[src/rtl/pe_mac_collector.sv]
// Receiving end of the single-PE operand stream: accumulates one 3x3 window of
// products and latches finished windows into four result slots under strobes.
module pe_mac_collector #(
  parameter int DATA_W = 8,
  parameter int TAPS   = 9,
  parameter int SKIP   = 1,
  parameter int ACC_W  = 20
) (
  input  logic              clk,
  input  logic              rst,
  input  logic              on_PE,
  input  logic              rst_PE,
  input  logic [DATA_W-1:0] A_PE,
  input  logic [DATA_W-1:0] W_PE,
  input  logic              C11_PE,
  input  logic              C12_PE,
  input  logic              C21_PE,
  input  logic              C22_PE,
  output logic [ACC_W-1:0]  acc,
  output logic [ACC_W-1:0]  res11,
  output logic [ACC_W-1:0]  res12,
  output logic [ACC_W-1:0]  res21,
  output logic [ACC_W-1:0]  res22,
  output logic [3:0]        res_valid,
  output logic              all_done,
  output logic              err
);

  localparam int TAP_W  = $clog2(TAPS + 1);
  localparam int SKIP_W = (SKIP < 2) ? 1 : $clog2(SKIP);

  typedef enum logic [1:0] {S_IDLE, S_SKIP, S_ACCUM, S_HOLD} state_t;

  state_t              state_q, state_d;
  logic [ACC_W-1:0]    acc_q, acc_d;
  logic [TAP_W-1:0]    tap_cnt_q, tap_cnt_d;
  logic [SKIP_W-1:0]   skip_cnt_q, skip_cnt_d;
  logic [ACC_W-1:0]    res_q [4];
  logic [ACC_W-1:0]    res_d [4];
  logic [3:0]          res_valid_q, res_valid_d;
  logic                all_done_q, all_done_d;
  logic                err_q, err_d;

  logic [3:0]          strobe;
  logic [2*DATA_W-1:0] product;
  logic                multi_strobe;
  logic                last_tap;
  logic                last_skip;

  assign strobe       = {C22_PE, C21_PE, C12_PE, C11_PE};
  assign product      = A_PE * W_PE;
  assign multi_strobe = |(strobe & (strobe - 4'd1));
  assign last_tap     = (tap_cnt_q == TAP_W'(TAPS - 1));
  assign last_skip    = (skip_cnt_q == SKIP_W'(SKIP - 1));

  always_ff @(posedge clk or posedge rst) begin
    if (rst) begin
      state_q <= S_IDLE;
    end else begin
      state_q <= state_d;
    end
  end

  always_comb begin
    state_d = state_q;
    if (rst_PE) begin
      state_d = S_IDLE;
    end else if (on_PE) begin
      case (state_q)
        S_IDLE:  state_d = (SKIP == 0) ? S_ACCUM : S_SKIP;
        S_SKIP:  if (last_skip) state_d = S_ACCUM;
        S_ACCUM: if (last_tap) state_d = S_HOLD;
        S_HOLD:  state_d = S_HOLD;
        default: state_d = S_IDLE;
      endcase
    end
  end

  // Captures read acc_q, so a strobe coinciding with rst_PE sees the pre-clear sum.
  always_comb begin
    acc_d       = acc_q;
    tap_cnt_d   = tap_cnt_q;
    skip_cnt_d  = skip_cnt_q;
    res_valid_d = res_valid_q;
    err_d       = err_q;
    all_done_d  = all_done_q | (&res_valid_q);
    for (int i = 0; i < 4; i++) begin
      res_d[i] = res_q[i];
    end

    if (on_PE) begin
      for (int i = 0; i < 4; i++) begin
        if (strobe[i]) begin
          res_d[i] = acc_q;
        end
      end
      res_valid_d = res_valid_q | strobe;
      if ((|strobe) && ((state_q != S_HOLD) || multi_strobe)) begin
        err_d = 1'b1;
      end
    end

    if (rst_PE) begin
      acc_d      = '0;
      tap_cnt_d  = '0;
      skip_cnt_d = '0;
    end else if (on_PE) begin
      case (state_q)
        S_IDLE: skip_cnt_d = '0;
        S_SKIP: skip_cnt_d = last_skip ? '0 : skip_cnt_q + SKIP_W'(1);
        S_ACCUM: begin
          acc_d     = acc_q + ACC_W'(product);
          tap_cnt_d = tap_cnt_q + TAP_W'(1);
        end
        default: ;
      endcase
    end
  end

  always_ff @(posedge clk or posedge rst) begin
    if (rst) begin
      acc_q       <= '0;
      tap_cnt_q   <= '0;
      skip_cnt_q  <= '0;
      res_valid_q <= '0;
      all_done_q  <= 1'b0;
      err_q       <= 1'b0;
      for (int i = 0; i < 4; i++) begin
        res_q[i] <= '0;
      end
    end else begin
      acc_q       <= acc_d;
      tap_cnt_q   <= tap_cnt_d;
      skip_cnt_q  <= skip_cnt_d;
      res_valid_q <= res_valid_d;
      all_done_q  <= all_done_d;
      err_q       <= err_d;
      for (int i = 0; i < 4; i++) begin
        res_q[i] <= res_d[i];
      end
    end
  end

  assign acc       = acc_q;
  assign res11     = res_q[0];
  assign res12     = res_q[1];
  assign res21     = res_q[2];
  assign res22     = res_q[3];
  assign res_valid = res_valid_q;
  assign all_done  = all_done_q;
  assign err       = err_q;

endmodule

[config.mk]
export PLATFORM = asap7
export DESIGN_NAME = pe_mac_collector
export DESIGN_NICKNAME = d
export VERILOG_FILES = /design/src/rtl/pe_mac_collector.sv
export SDC_FILE = /design/constraint.sdc
export NUM_CORES = 1
export LEC_CHECK = 0
export ABC_AREA = 1
export BUFFER_PORTS_ARGS = -buffer_cell BUFx4_ASAP7_75t_R
export CAP_MARGIN = 20
export CORE_UTILIZATION = 45
export CORNER = WC
export DETAILED_ROUTE_END_ITERATION = 8
export PLACE_DENSITY_LB_ADDON = 0.05
export SKIP_CTS_REPAIR_TIMING = 1
export SYNTH_ARGS = -nofsm -noshare
export SYNTH_HDL_FRONTEND = slang
export SYNTH_SLANG_ARGS = --single-unit
export TNS_END_PERCENT = 1
[constraint.sdc]
# times in ps, capacitances in fF
create_clock -name clk -period 2430 [get_ports clk]
set_input_delay 364.5 -clock clk [delete_from_list [all_inputs] [get_ports clk]]
set_output_delay 364.5 -clock clk [all_outputs]
set_load 0.5 [all_outputs]
==> reports/results.md, run 1 <==
| Step | Metric | Reported |
| --- | --- | --- |
| worst setup path | Critical path data required time | 2497 ps |
| worst setup path | Most frequent cell on the critical path | FAx1_ASAP7_75t_R |
| logic synthesis | Area share of the leading cell type in the synthesized netlist | 0.3932 |
| global route | Leftover overflow at the end of global routing | 0 |
| die | Height of the chip | 17.49 um |
| routing | Iteration-0 DRC count of the detailed router | 182 |
| final layout | Combined flip-flop and latch cell area | 42.46 um^2 |
| sta | Final worst path period share | 0.4845 |
| routing | Antenna Nets Post-Route | 0 |
| final layout | Most frequent standard cell in the layout excluding fill and tap cells | INVx1_ASAP7_75t_R |
| routing | Per-cell routed wire length | 1.706 um |
| sta | Number of hold-slack violations in the final timing report | 0 |
| sta | Worst slack on hold paths | 82.98 ps |
| logic synthesis | Cells after synthesis | 833 |
| sta | Summed negative setup slack over all endpoints | 0 ps |
| die | Width of the die | 17.49 um |
| logic synthesis | Asr flop ratio synth | 1.000 |
| global route | All-layer global routing usage | 0.08069 |
| worst setup path | Beginning of the worst register-to-register path | acc[2] |
| worst setup path | Maximum fanout count along the critical path | 10 |
| logic synthesis | Synthesized cell area | 108.0 um^2 |
| placed design | Port Buf Inserts | 129 |
| placed design | HPWL after detailed placement | 1588 um |
| worst setup path | Path depth of the worst reg2reg path | 20 |
| placed design | Placed instance count | 1144 |
| logic synthesis | Number of distinct library cells after synthesis | 35 |
| routing | Detail-routed via count per cell | 6.030 |
| clock network | Clock latency reported for the late side of the worst-skew pair | 99 ps |
| clock network | Maximum clock insertion buffer count | 2 |
| die | Initial core utilization | 0.4542 |
| logic synthesis | Primary FF master, synth | DFFASRHQNx1_ASAP7_75t_R |
| routing | Residual DRC count | 0 |
| sta | Tightest Pin Transition | 270.8 ps |
| placed design | Gp weighted congestion | 0.5345 |
| logic synthesis | Seq cells post-synth | 112 |
| pwr | Total chip power | 0.1093 mW |
| logic synthesis | Synth Area per Inst | 0.1296 um^2 |
| sta | Worst-case headroom to the max-slew limit | 0.1536 |
| clock network | Clock root buffer | BUFx4_ASAP7_75t_R |
| worst setup path | Delay contributed by the slowest stage of the critical path | 84 ps |
| final layout | Number of diodes | 0 |
| pwr | Power density over the cells | 858.1 nW/um^2 |
| logic synthesis | Synth area leaders | DFFASRHQNx1_ASAP7_75t_R 39%, FAx1_ASAP7_75t_R 9.3%, NOR2x1_ASAP7_75t_R 8.4% |
| sta | Final max-slew violation count | 0 |
| min path | Worst min-delay path category | reg2reg |
| sta | Number of setup violations in the final report | 0 |
| pwr | P_leak | 1502 nW |
| clock network | CTS tree | built |
| routing | Aggregate routed wire length | 1979 um |
| final layout | Area of the multi-input gates | 53.23 um^2 |
| clock network | Total clock buffers created by CTS | 9 |
| global route | Number of global-route vias before repair | 6433 |
| logic synthesis | Area leader, netlist | DFFASRHQNx1_ASAP7_75t_R |
| worst setup path | Critical path class | in2reg |
| worst setup path | Last element of the critical path | acc[18] |
| worst setup path | Worst R2R End | acc[18] |
| routing | Number of optimization iterations in the first detailed-route pass | 4 |
| worst setup path | Crit end category | register |
| sta | RSZ-0062 raised after global routing | no |
| flow run | Reported max-cap violation count | 0 |
| status | Result of the run | finished, final reports clean |
| clock network | TritonCTS sink count | 112 |
| die | Number of ports placed on the die boundary | 130 |
| worst setup path | Slowest stage cell on the critical path | FAx1_ASAP7_75t_R |
| global route | Global-route wire length before repair | 3235 um |
| die | Placeable Area | 237.7 um^2 |
| worst setup path | Launch point of the worst path | W_PE[0] |
| die | Die area | 305.9 um^2 |
| final layout | Fraction of layout cells with a size suffix above 1 | 0.2495 |
| global route | Maximum number of pins on one net before global-route repair | 86 |
| die | Placement Rows | 57 |
| logic synthesis | Ys Warns | 1 |
| clock network | Deepest level of the CTS H-tree | 3 |
| worst setup path | Setup crit start kind | input pin |
| sta | Timing-limited maximum frequency | 0.8493 GHz |
| sta | Final critical path time including I/O delays and setup | 1177 ps |
| final layout | Most frequent cells in the layout | 187 x INVx1_ASAP7_75t_R, 138 x BUFx4_ASAP7_75t_R, 112 x DFFASRHQNx1_ASAP7_75t_R, 112 x TIEHIx1_ASAP7_75t_R, 104 x NOR2x1_ASAP7_75t_R |
| worst setup path | Arrival time of data at the critical path endpoint | 1245 ps |
| clock network | Clock transition at the register clock pins on the worst setup and hold paths after CTS | 45 ps |
| final layout | Layout Nets | 1114 |
| pwr | Max VDD drop | 0.3044 mV |
| worst setup path | Cell Chain, Critical Path | BUFx4 > NAND2x1 > FAx1 > INVx1 > FAx1 > XOR2x2 > XOR2x2 > INVx1 > NOR2x1 > FAx1 > INVx1 > FAx1 > INVx1 > FAx1 > MAJx2 > MAJx2 > OAI21x1 > AOI21x1 > NOR2x1 > OAI21x1 > OAI21x1 > NOR2x2 |
| logic synthesis | Post-synthesis sequential area ratio | 0.3932 |
| worst setup path | Reg2Reg Setup Slack | 1444 ps |
| final layout | Finished Core Util | 0.5357 |
| sta | Post-route clock skew | 8.559 ps |
| final layout | Number of fill cells in the layout | 1412 |
| final layout | Non-filler cells in the finished layout | 1160 |
| final layout | Relative area change from synthesis to final layout | 17.93% |
| routing | Vias after detailed routing | 6995 |
Yosys cell counts (all sizes together) (4+ instances only):
cell / count
OR2: 8
OAI21: 21
NAND2: 55
AND2: 49
AO32: 10
INV: 190
XNOR2: 4
AOI21: 15
BUF: 47
XOR2: 24
AND3: 7
OAI22: 7
DFFASRHQN: 112
OA21: 7
OR3: 5
AO21: 96
NOR2: 107
FA: 49
MAJ: 7
how the worst min path moves through the flow:
stage               cells past startpoint   start      to
finish                                  1     err     err
global route                            1  acc[7]  acc[7]
CTS                                     1  acc[7]  acc[7]
detailed placement                      1  acc[7]  acc[7]
global placement                        1     err     err
floorplan                               1     err     err
state kept, by name (all words and copies together), names as in the netlist:
signal	cells
err	1
state_q	2
res11	20
tap_cnt_q	4
res_valid	4
all_done	1
res12	20
res21	20
res22	20
acc	20
report_power, final:
part	switching [mW]	internal [mW]
Clock	0.0137	0.00692
Combinational	0.0308	0.0257
Sequential	0.00181	0.0288
worst max-delay path, delay by kind of cell:
kind | cells | cell delay (ps)
buffers and inverters | 5 | 159
adder cells (fa/ha/maj) | 7 | 382
AO/OA/AOI/OAI | 4 | 120
XOR/XNOR | 2 | 107
AND/OR/NAND/NOR | 4 | 108
final cells by class:
type,instances,share of cell area
clock inverter,4,0.002863
tie,112,0.03847
sequential,112,0.3334
tap,114,0.02611
clock buffer,12,0.008932
multi-input combinational,483,0.4181
timing repair buffer,133,0.1063
inverter,190,0.06584
metal layers:
layer	up-vias	GRT usage	wire, um
M1	2694	-	-
M6	0	0	0
M2	3928	0.2104	865
M5	0	0.02093	61
M3	298	0.1510	914
M7	-	0	0
M4	75	0.01545	137
through the flow:
step	area [um^2]	setup slack, ps
final	127.3	1253
after global routing	127.3	1202
after CTS	127.3	1248
after detailed placement	125.8	1142
after global placement	125.8	1149
after floorplan	112.8	1189
logic make-up (layout without fill, tap and decap cells):
logic type	count (synthesis)	count (layout)	synth area share
XOR/XNOR	28	28	0.04173
AO/OA/AOI/OAI	161	161	0.1492
flip-flops	112	112	0.3932
adder cells (fa/ha/maj)	56	56	0.1011
buffers and inverters	237	339	0.1133
other	1	112	0.0004051
AND/OR/NAND/NOR	238	238	0.2009
Note: power is estimated with default switching activity, not from simulation.
==> run 2: changes to the inputs <==
clock period = 1070 ps   (was 2430 ps; I/O delays follow)
==> reports/results.md, run 2 (synthesis results as in run 1) <==
| Step | Metric | Reported | vs previous |
| --- | --- | --- | --- |
| pwr | Int Power | 0.1445 mW | was 0.06142 mW |
| sta | RSZ-0062 raised after global routing | no | unchanged |
| routing | Antenna Nets Post-Route | 0 | unchanged |
| clock network | Clock transition at the register clock pins on the worst setup and hold paths after CTS | 45 ps | about the same |
| flow run | Reported max-cap violation count | 0 | unchanged |
| die | Die area | 305.9 um^2 | unchanged |
| worst setup path | Number of logic stages on the critical path including buffering | 22 | unchanged |
| placed design | Gp weighted congestion | 0.5330 | was 0.5345 |
| global route | Global-route wire length before repair | 3225 um | was 3235 um |
| sta | Final max-slew violation count | 0 | unchanged |
| worst setup path | Setup crit start kind | input pin | unchanged |
| routing | Number of optimization iterations in the first detailed-route pass | 4 | unchanged |
| worst setup path | Buffering stage count on the worst path with inverters included | 5 | unchanged |
| min path | Worst min-delay path category | reg2reg | unchanged |
| sta | Number of setup violations in the final report | 0 | unchanged |
| pwr | Sequential fraction of design power | 0.277 | was 0.282 |
| die | Number of ports placed on the die boundary | 130 | unchanged |
| worst setup path | Most frequent cell on the critical path | FAx1_ASAP7_75t_R | unchanged |
| sta | Final critical path time including I/O delays and setup | 955.1 ps |  |
| clock network | Deepest level of the CTS H-tree | 3 | unchanged |
| sta | Summed negative setup slack over all endpoints | 0 ps | unchanged |
| final layout | Finished Core Util | 0.5378 | was 0.5357 |
| pwr | Switching portion of total power | 0.4182 | was 0.4241 |
| routing | Residual DRC count | 0 | unchanged |
| clock network | Clock latency reported for the late side of the worst-skew pair | 98 ps | was 99 ps |
| pwr | Max VDD drop | 0.6563 mV | was 0.3044 mV |
| final layout | Most frequent cells in the layout | 187 x INVx1_ASAP7_75t_R, 138 x BUFx4_ASAP7_75t_R, 112 x DFFASRHQNx1_ASAP7_75t_R, 112 x TIEHIx1_ASAP7_75t_R, 104 x NOR2x1_ASAP7_75t_R | unchanged |
| final layout | Fraction of layout cells with a size suffix above 1 | 0.2524 | was 0.2495 |
| clock network | CTS tree | built | unchanged |
| die | Width of the die | 17.49 um | unchanged |
| sta | Final worst path period share | 0.8926 |  |
| routing | Per-cell routed wire length | 1.697 um | was 1.706 um |
| worst setup path | Delay contributed by the slowest stage of the critical path | 83 ps | was 84 ps |
| min path | Number of cells on the worst hold path | 1 | unchanged |
| die | Initial core utilization | 0.4542 | unchanged |
| worst setup path | Maximum fanout count along the critical path | 10 | unchanged |
| routing | Iteration-0 DRC count of the detailed router | 171 | was 182 |
| pwr | Part of the total power dissipated in the clock network | 0.203 | was 0.189 |
| pwr | Power density over the cells | 1964 nW/um^2 | was 858.1 nW/um^2 |
| pwr | Net switching power | 0.1050 mW | was 0.04634 mW |
| sta | Fin worst setup slack | 114.9 ps | was 1253 ps |
| routing | Vias after detailed routing | 6905 | was 6995 |
| placed design | Worst slack at placement | 3.217 ps | was 1142 ps |
| placed design | HPWL after detailed placement | 1595 um | was 1588 um |
| routing | Total routed wire length on the M2 layer | 861 um | was 865 um |
| final layout | Number of diodes | 0 | unchanged |
| global route | Leftover overflow at the end of global routing | 0 | unchanged |
| worst setup path | Kind of cell adding the most delay to the critical path | adder cells | unchanged |
| die | Placement Rows | 57 | unchanged |
| routing | Amount of wire on M4 after detailed routing | 148 um | was 137 um |
| worst setup path | Critical path class | in2reg | unchanged |
| pwr | Share of power burned in combinational logic | 0.520 | was 0.530 |
| clock network | Maximum clock insertion buffer count | 2 | unchanged |
| sta | Timing-limited maximum frequency | 1.047 GHz |  |
| sta | Tightest Pin Transition | 267.0 ps | was 270.8 ps |
| final layout | Number of fill cells in the layout | 1381 | was 1412 |
| final layout | Layout Nets | 1118 | was 1114 |
| global route | All-layer global routing usage | 0.08069 | about the same |
| die | Height of the chip | 17.49 um | unchanged |
| placed design | Port Buf Inserts | 129 | unchanged |
| worst setup path | Path depth of the worst reg2reg path | 20 | unchanged |
| worst setup path | Arrival time of data at the critical path endpoint | 1024 ps | was 1245 ps |
| final layout | Relative area change from synthesis to final layout | 18.39% | was 17.93% |
| clock network | Clock root buffer | BUFx4_ASAP7_75t_R | unchanged |
| die | Placeable Area | 237.7 um^2 | unchanged |
| sta | Post-route clock skew | 8.882 ps | was 8.559 ps |
| worst setup path | Cell Chain, Critical Path | BUFx4 > NAND2x1 > FAx1 > INVx1 > FAx1 > XOR2x2 > XOR2x2 > INVx1 > NOR2x1 > FAx1 > INVx1 > FAx1 > INVx1 > FAx1 > MAJx2 > MAJx2 > OAI21x1 > AOI21x1 > NOR2x1 > OAI21x1 > OAI21x1 > NOR2x2 | unchanged |
| worst setup path | Critical path data required time | 1139 ps | was 2497 ps |
| sta | Worst slack on hold paths | 81.03 ps | was 82.98 ps |
| global route | Maximum number of pins on one net before global-route repair | 60 | was 86 |
| final layout | Most frequent standard cell in the layout excluding fill and tap cells | INVx1_ASAP7_75t_R | unchanged |
| status | Result of the run | finished, final reports clean | unchanged |
| worst setup path | Crit end category | register | unchanged |
| pwr | P_leak | 1513 nW | was 1502 nW |
| sta | Number of hold-slack violations in the final timing report | 0 | unchanged |
| sta | Worst-case headroom to the max-slew limit | 0.1656 | was 0.1536 |
| routing | Aggregate routed wire length | 1975 um | was 1979 um |
| worst setup path | Slowest stage cell on the critical path | FAx1_ASAP7_75t_R | unchanged |
| clock network | TritonCTS sink count | 112 | unchanged |
| routing | Detail-routed via count per cell | 5.932 | was 6.030 |
| pwr | Total chip power | 0.2510 mW | was 0.1093 mW |
| routing | M3 WL | 911 um | was 914 um |
| clock network | Total clock buffers created by CTS | 9 | unchanged |
| global route | Number of global-route vias before repair | 6376 | was 6433 |
run 2: cell types whose count changed in the layout (fill, tap and decap cells not counted), sizes merged:
cell,delta
BUF,+5
INV,-1
run 2: layout make-up:
| cell class | instances | area (um^2) | area share |
|---|---|---|---|
| clock buffer | 13 | 1.443 | 0.01129 |
| inverter | 190 | 8.384 | 0.06559 |
| sequential | 112 | 42.46 | 0.3322 |
| tap | 114 | 3.324 | 0.02601 |
| clock inverter | 3 | 0.2916 | 0.002281 |
| multi-input combinational | 483 | 53.23 | 0.4164 |
| tie | 112 | 4.899 | 0.03833 |
| timing repair buffer | 137 | 13.79 | 0.1079 |
run 2: routing by layer:
layer | track usage | part of all wire | vias up
M1 | - | - | 2699
M2 | 0.2143 | 0.44 | 3810
M3 | 0.1486 | 0.46 | 326
M4 | 0.01751 | 0.075 | 70
M5 | 0.01773 | 0.027 | 0
M6 | 0 | 0 | 0
M7 | 0 | 0 | -
run 2: per-stage QoR:
step / std cells / cell area [um^2]
after floorplan: 944 / 112.8
after global routing: 1164 / 127.8
after CTS: 1164 / 127.8
after detailed placement: 1148 / 126.1
after global placement: 1148 / 126.1
final: 1164 / 127.8
run 2: worst paths after layout:
path                          from  endpoint  slack (ps)
max in group asynchronous      rst   acc[19]         761
hold / removal                 err       err          81
setup / recovery           W_PE[0]   acc[18]         115
setup reg to reg            acc[4]   acc[18]         117
hold reg to reg                err       err          81
min in group asynchronous      rst  res22[5]         103
run 2: power by group through the flow:
stage          registers [mW]  logic [mW]  clock network, mW
2_1_floorplan          0.0712       0.113                  0
3_5_place_dp           0.0717       0.132                  0
3_3_place_gp           0.0717       0.131                  0
4_1_cts                0.0697       0.132             0.0518
6_report               0.0696       0.130             0.0509
5_1_grt                0.0701       0.139             0.0545
run 2: worst register-to-register path: stages (launching register included):
cell and delay [ps]:
DFFASRHQNx1_ASAP7_75t_R 129, FAx1_ASAP7_75t_R 94, INVx1_ASAP7_75t_R 29, FAx1_ASAP7_75t_R 84, XOR2x2_ASAP7_75t_R 66, XOR2x2_ASAP7_75t_R 41, INVx1_ASAP7_75t_R 26, NOR2x1_ASAP7_75t_R 26
FAx1_ASAP7_75t_R 36, INVx1_ASAP7_75t_R 27, FAx1_ASAP7_75t_R 33, INVx1_ASAP7_75t_R 30, FAx1_ASAP7_75t_R 48, MAJx2_ASAP7_75t_R 48, MAJx2_ASAP7_75t_R 40, OAI21x1_ASAP7_75t_R 26
AOI21x1_ASAP7_75t_R 38, NOR2x1_ASAP7_75t_R 31, OAI21x1_ASAP7_75t_R 31, OAI21x1_ASAP7_75t_R 26, NOR2x2_ASAP7_75t_R 18
==> run 3: changes to the inputs <==
CORE_ASPECT_RATIO = 1.2   (was unset)
PLACE_DENSITY = 0.7   (was unset)
PLACE_DENSITY_LB_ADDON = unset   (was 0.05)
==> reports/results.md, run 3 (synthesis results as in run 1) <==
| Step | Metric | Reported | vs previous |
| --- | --- | --- | --- |
| clock network | Clock root buffer | BUFx4_ASAP7_75t_R | unchanged |
| global route | Global-route wire length before repair | 3323 um | was 3225 um |
| die | Initial core utilization | 0.4576 | was 0.4542 |
| placed design | HPWL after detailed placement | 1591 um | was 1595 um |
| sta | Post-route clock skew | 7.901 ps | was 8.882 ps |
| clock network | TritonCTS sink count | 112 | unchanged |
| routing | Antenna Nets Post-Route | 0 | unchanged |
| final layout | Relative area change from synthesis to final layout | 18.64% | was 18.39% |
| routing | Iteration-0 DRC count of the detailed router | 156 | was 171 |
| clock network | Clock transition at the register clock pins on the worst setup and hold paths after CTS | 48 ps | was 45 ps |
| worst setup path | Launch point of the worst path | acc[2] | was W_PE[0] |
| worst setup path | Critical path class | reg2reg | was in2reg |
| sta | Final max-slew violation count | 0 | unchanged |
| pwr | Power density over the cells | 1988 nW/um^2 | was 1964 nW/um^2 |
| die | Placement Rows | 62 | was 57 |
| worst setup path | Most frequent cell on the critical path | FAx1_ASAP7_75t_R | unchanged |
| final layout | Layout Nets | 1113 | was 1118 |
| worst setup path | Delay contributed by the slowest stage of the critical path | 120 ps | was 83 ps |
| sta | Worst-case headroom to the max-slew limit | 0.1242 | was 0.1656 |
| sta | Number of setup violations in the final report | 0 | unchanged |
| sta | Timing-limited maximum frequency | 1.044 GHz | was 1.047 GHz |
| final layout | Number of fill cells in the layout | 1308 | was 1381 |
| worst setup path | Cell Chain, Critical Path | INVx1 > FAx1 > INVx1 > FAx1 > NOR2x2 > FAx1 > NOR2x1 > FAx1 > INVx1 > FAx1 > INVx1 > FAx1 > MAJx2 > MAJx2 > OAI21x1 > AOI21x1 > NOR2x1 > OAI21x1 > OAI21x1 > NOR2x2 | was BUFx4 > NAND2x1 > FAx1 > INVx1 > FAx1 > XOR2x2 > XOR2x2 > INVx1 > NOR2x1 > FAx1 > INVx1 > FAx1 > INVx1 > FAx1 > MAJx2 > MAJx2 > OAI21x1 > AOI21x1 > NOR2x1 > OAI21x1 > OAI21x1 > NOR2x2 |
| sta | RSZ-0062 raised after global routing | no | unchanged |
| die | Height of the chip | 18.97 um | was 17.49 um |
| worst setup path | Maximum fanout count along the critical path | 7 | was 10 |
| worst setup path | Critical path data required time | 1142 ps | was 1139 ps |
| final layout | Most frequent standard cell in the layout excluding fill and tap cells | INVx1_ASAP7_75t_R | unchanged |
| routing | Aggregate routed wire length | 2026 um | was 1975 um |
| global route | Number of global-route vias before repair | 6593 | was 6376 |
| placed design | Port Buf Inserts | 129 | unchanged |
| clock network | Clock latency reported for the late side of the worst-skew pair | 99 ps | was 98 ps |
| sta | Fin worst setup slack | 112.4 ps | was 114.9 ps |
| flow run | Reported max-cap violation count | 0 | unchanged |
| sta | Final critical path time including I/O delays and setup | 957.6 ps | was 955.1 ps |
| global route | All-layer global routing usage | 0.08278 | was 0.08069 |
| worst setup path | Setup crit start kind | register | was input pin |
| sta | Summed negative setup slack over all endpoints | 0 ps | unchanged |
| placed design | Instance area at placement | 126.0 um^2 | was 126.1 um^2 |
| final layout | Number of diodes | 0 | unchanged |
| worst setup path | Arrival time of data at the critical path endpoint | 1030 ps | was 1024 ps |
| pwr | Max VDD drop | 0.7497 mV | was 0.6563 mV |
| sta | Final worst path period share | 0.8949 | was 0.8926 |
| worst setup path | Crit end category | register | unchanged |
| global route | Maximum number of pins on one net before global-route repair | 62 | was 60 |
| placed design | Gp weighted congestion | 0.5460 | was 0.5330 |
| routing | Vias after detailed routing | 7049 | was 6905 |
| routing | Number of optimization iterations in the first detailed-route pass | 3 | was 4 |
| final layout | Finished Core Util | 0.5429 | was 0.5378 |
| routing | Detail-routed via count per cell | 6.030 | was 5.932 |
| placed design | Worst slack at placement | 2.724 ps | was 3.217 ps |
| global route | Leftover overflow at the end of global routing | 0 | unchanged |
| min path | Worst min-delay path category | reg2reg | unchanged |
| final layout | Fraction of layout cells with a size suffix above 1 | 0.2488 | was 0.2524 |
| clock network | CTS tree | built | unchanged |
| pwr | P_leak | 1508 nW | was 1513 nW |
| sta | Number of hold-slack violations in the final timing report | 0 | unchanged |
| die | Width of the die | 16.14 um | was 17.49 um |
| clock network | Maximum clock insertion buffer count | 2 | unchanged |
| status | Result of the run | finished, final reports clean | unchanged |
| final layout | Final std cell area, no fill | 128.1 um^2 | was 127.8 um^2 |
| worst setup path | Beginning of the worst register-to-register path | acc[2] | was acc[4] |
| min path | Min-delay src | acc[7] | was err |
| routing | Residual DRC count | 0 | unchanged |
| clock network | Total clock buffers created by CTS | 9 | unchanged |
| die | Die area | 306.1 um^2 | was 305.9 um^2 |
| worst setup path | Slowest stage cell on the critical path | FAx1_ASAP7_75t_R | unchanged |
| sta | Tightest Pin Transition | 280.3 ps | was 267.0 ps |
| die | Placeable Area | 235.9 um^2 | was 237.7 um^2 |
| routing | Per-cell routed wire length | 1.733 um | was 1.697 um |
| die | Number of ports placed on the die boundary | 130 | unchanged |
| final layout | Most frequent cells in the layout | 187 x INVx1_ASAP7_75t_R, 138 x BUFx4_ASAP7_75t_R, 112 x DFFASRHQNx1_ASAP7_75t_R, 112 x TIEHIx1_ASAP7_75t_R, 104 x NOR2x1_ASAP7_75t_R | unchanged |
| clock network | Deepest level of the CTS H-tree | 3 | unchanged |
[run 3: changes by cell type in the layout (fill, tap and decap cells not counted), sizes merged]
cell / change
CKINVDC: +1
BUF: -6
[run 3: per-layer routing]
| layer | global-route usage | routed length (um) |
|---|---|---|
| M7 | 0 | 0 |
| M6 | 0 | 0 |
| M5 | 0.01984 | 58 |
| M4 | 0.01430 | 145 |
| M3 | 0.1716 | 1035 |
| M2 | 0.1979 | 787 |
[run 3: final cells by class]
type | count | area, um^2 | area share
timing repair buffer | 132 | 13.40 | 0.1046
clock inverter | 4 | 0.6269 | 0.004895
multi-input combinational | 483 | 53.23 | 0.4156
sequential | 112 | 42.46 | 0.3315
inverter | 190 | 8.384 | 0.06545
tie | 112 | 4.899 | 0.03825
clock buffer | 12 | 1.473 | 0.01150
tap | 124 | 3.616 | 0.02823
[run 3: worst paths after layout]
check	slack, ps	to	depth (start not counted)
setup / recovery	112	acc[18]	20
hold / removal	82	acc[7]	1
setup reg to reg	112	acc[18]	20
hold reg to reg	82	acc[7]	1
max in group asynchronous	722	res21[9]	3
min in group asynchronous	105	res22[5]	2
[run 3: per-stage QoR]
step / instances / hold WS, ps / total power, mW
after floorplan: 944 / 77.56 / 0.1843
final: 1169 / 81.84 / 0.2546
after detailed placement: 1153 / 82.68 / 0.2031
after CTS: 1169 / 81.82 / 0.2563
after global routing: 1169 / 86.44 / 0.2665
after global placement: 1153 / 81.67 / 0.2019
[run 3: critical path, delay by kind of cell, from the launching register on]
kind,cells,cell delay [ps]
flip-flops,1,94
buffers and inverters,4,140
AND/OR/NAND/NOR,4,131
adder cells (fa/ha/maj),8,444
AO/OA/AOI/OAI,4,119
[run 3: where the power goes]
group / internal (mW) / leakage, nW / switching, mW / total [mW]
Clock: 0.0220 / 32.7 / 0.0325 / 0.0545
Sequential: 0.0653 / 213 / 0.00415 / 0.0697
Combinational: 0.0587 / 1260 / 0.0704 / 0.130
Total: 0.146 / 1510 / 0.107 / 0.255
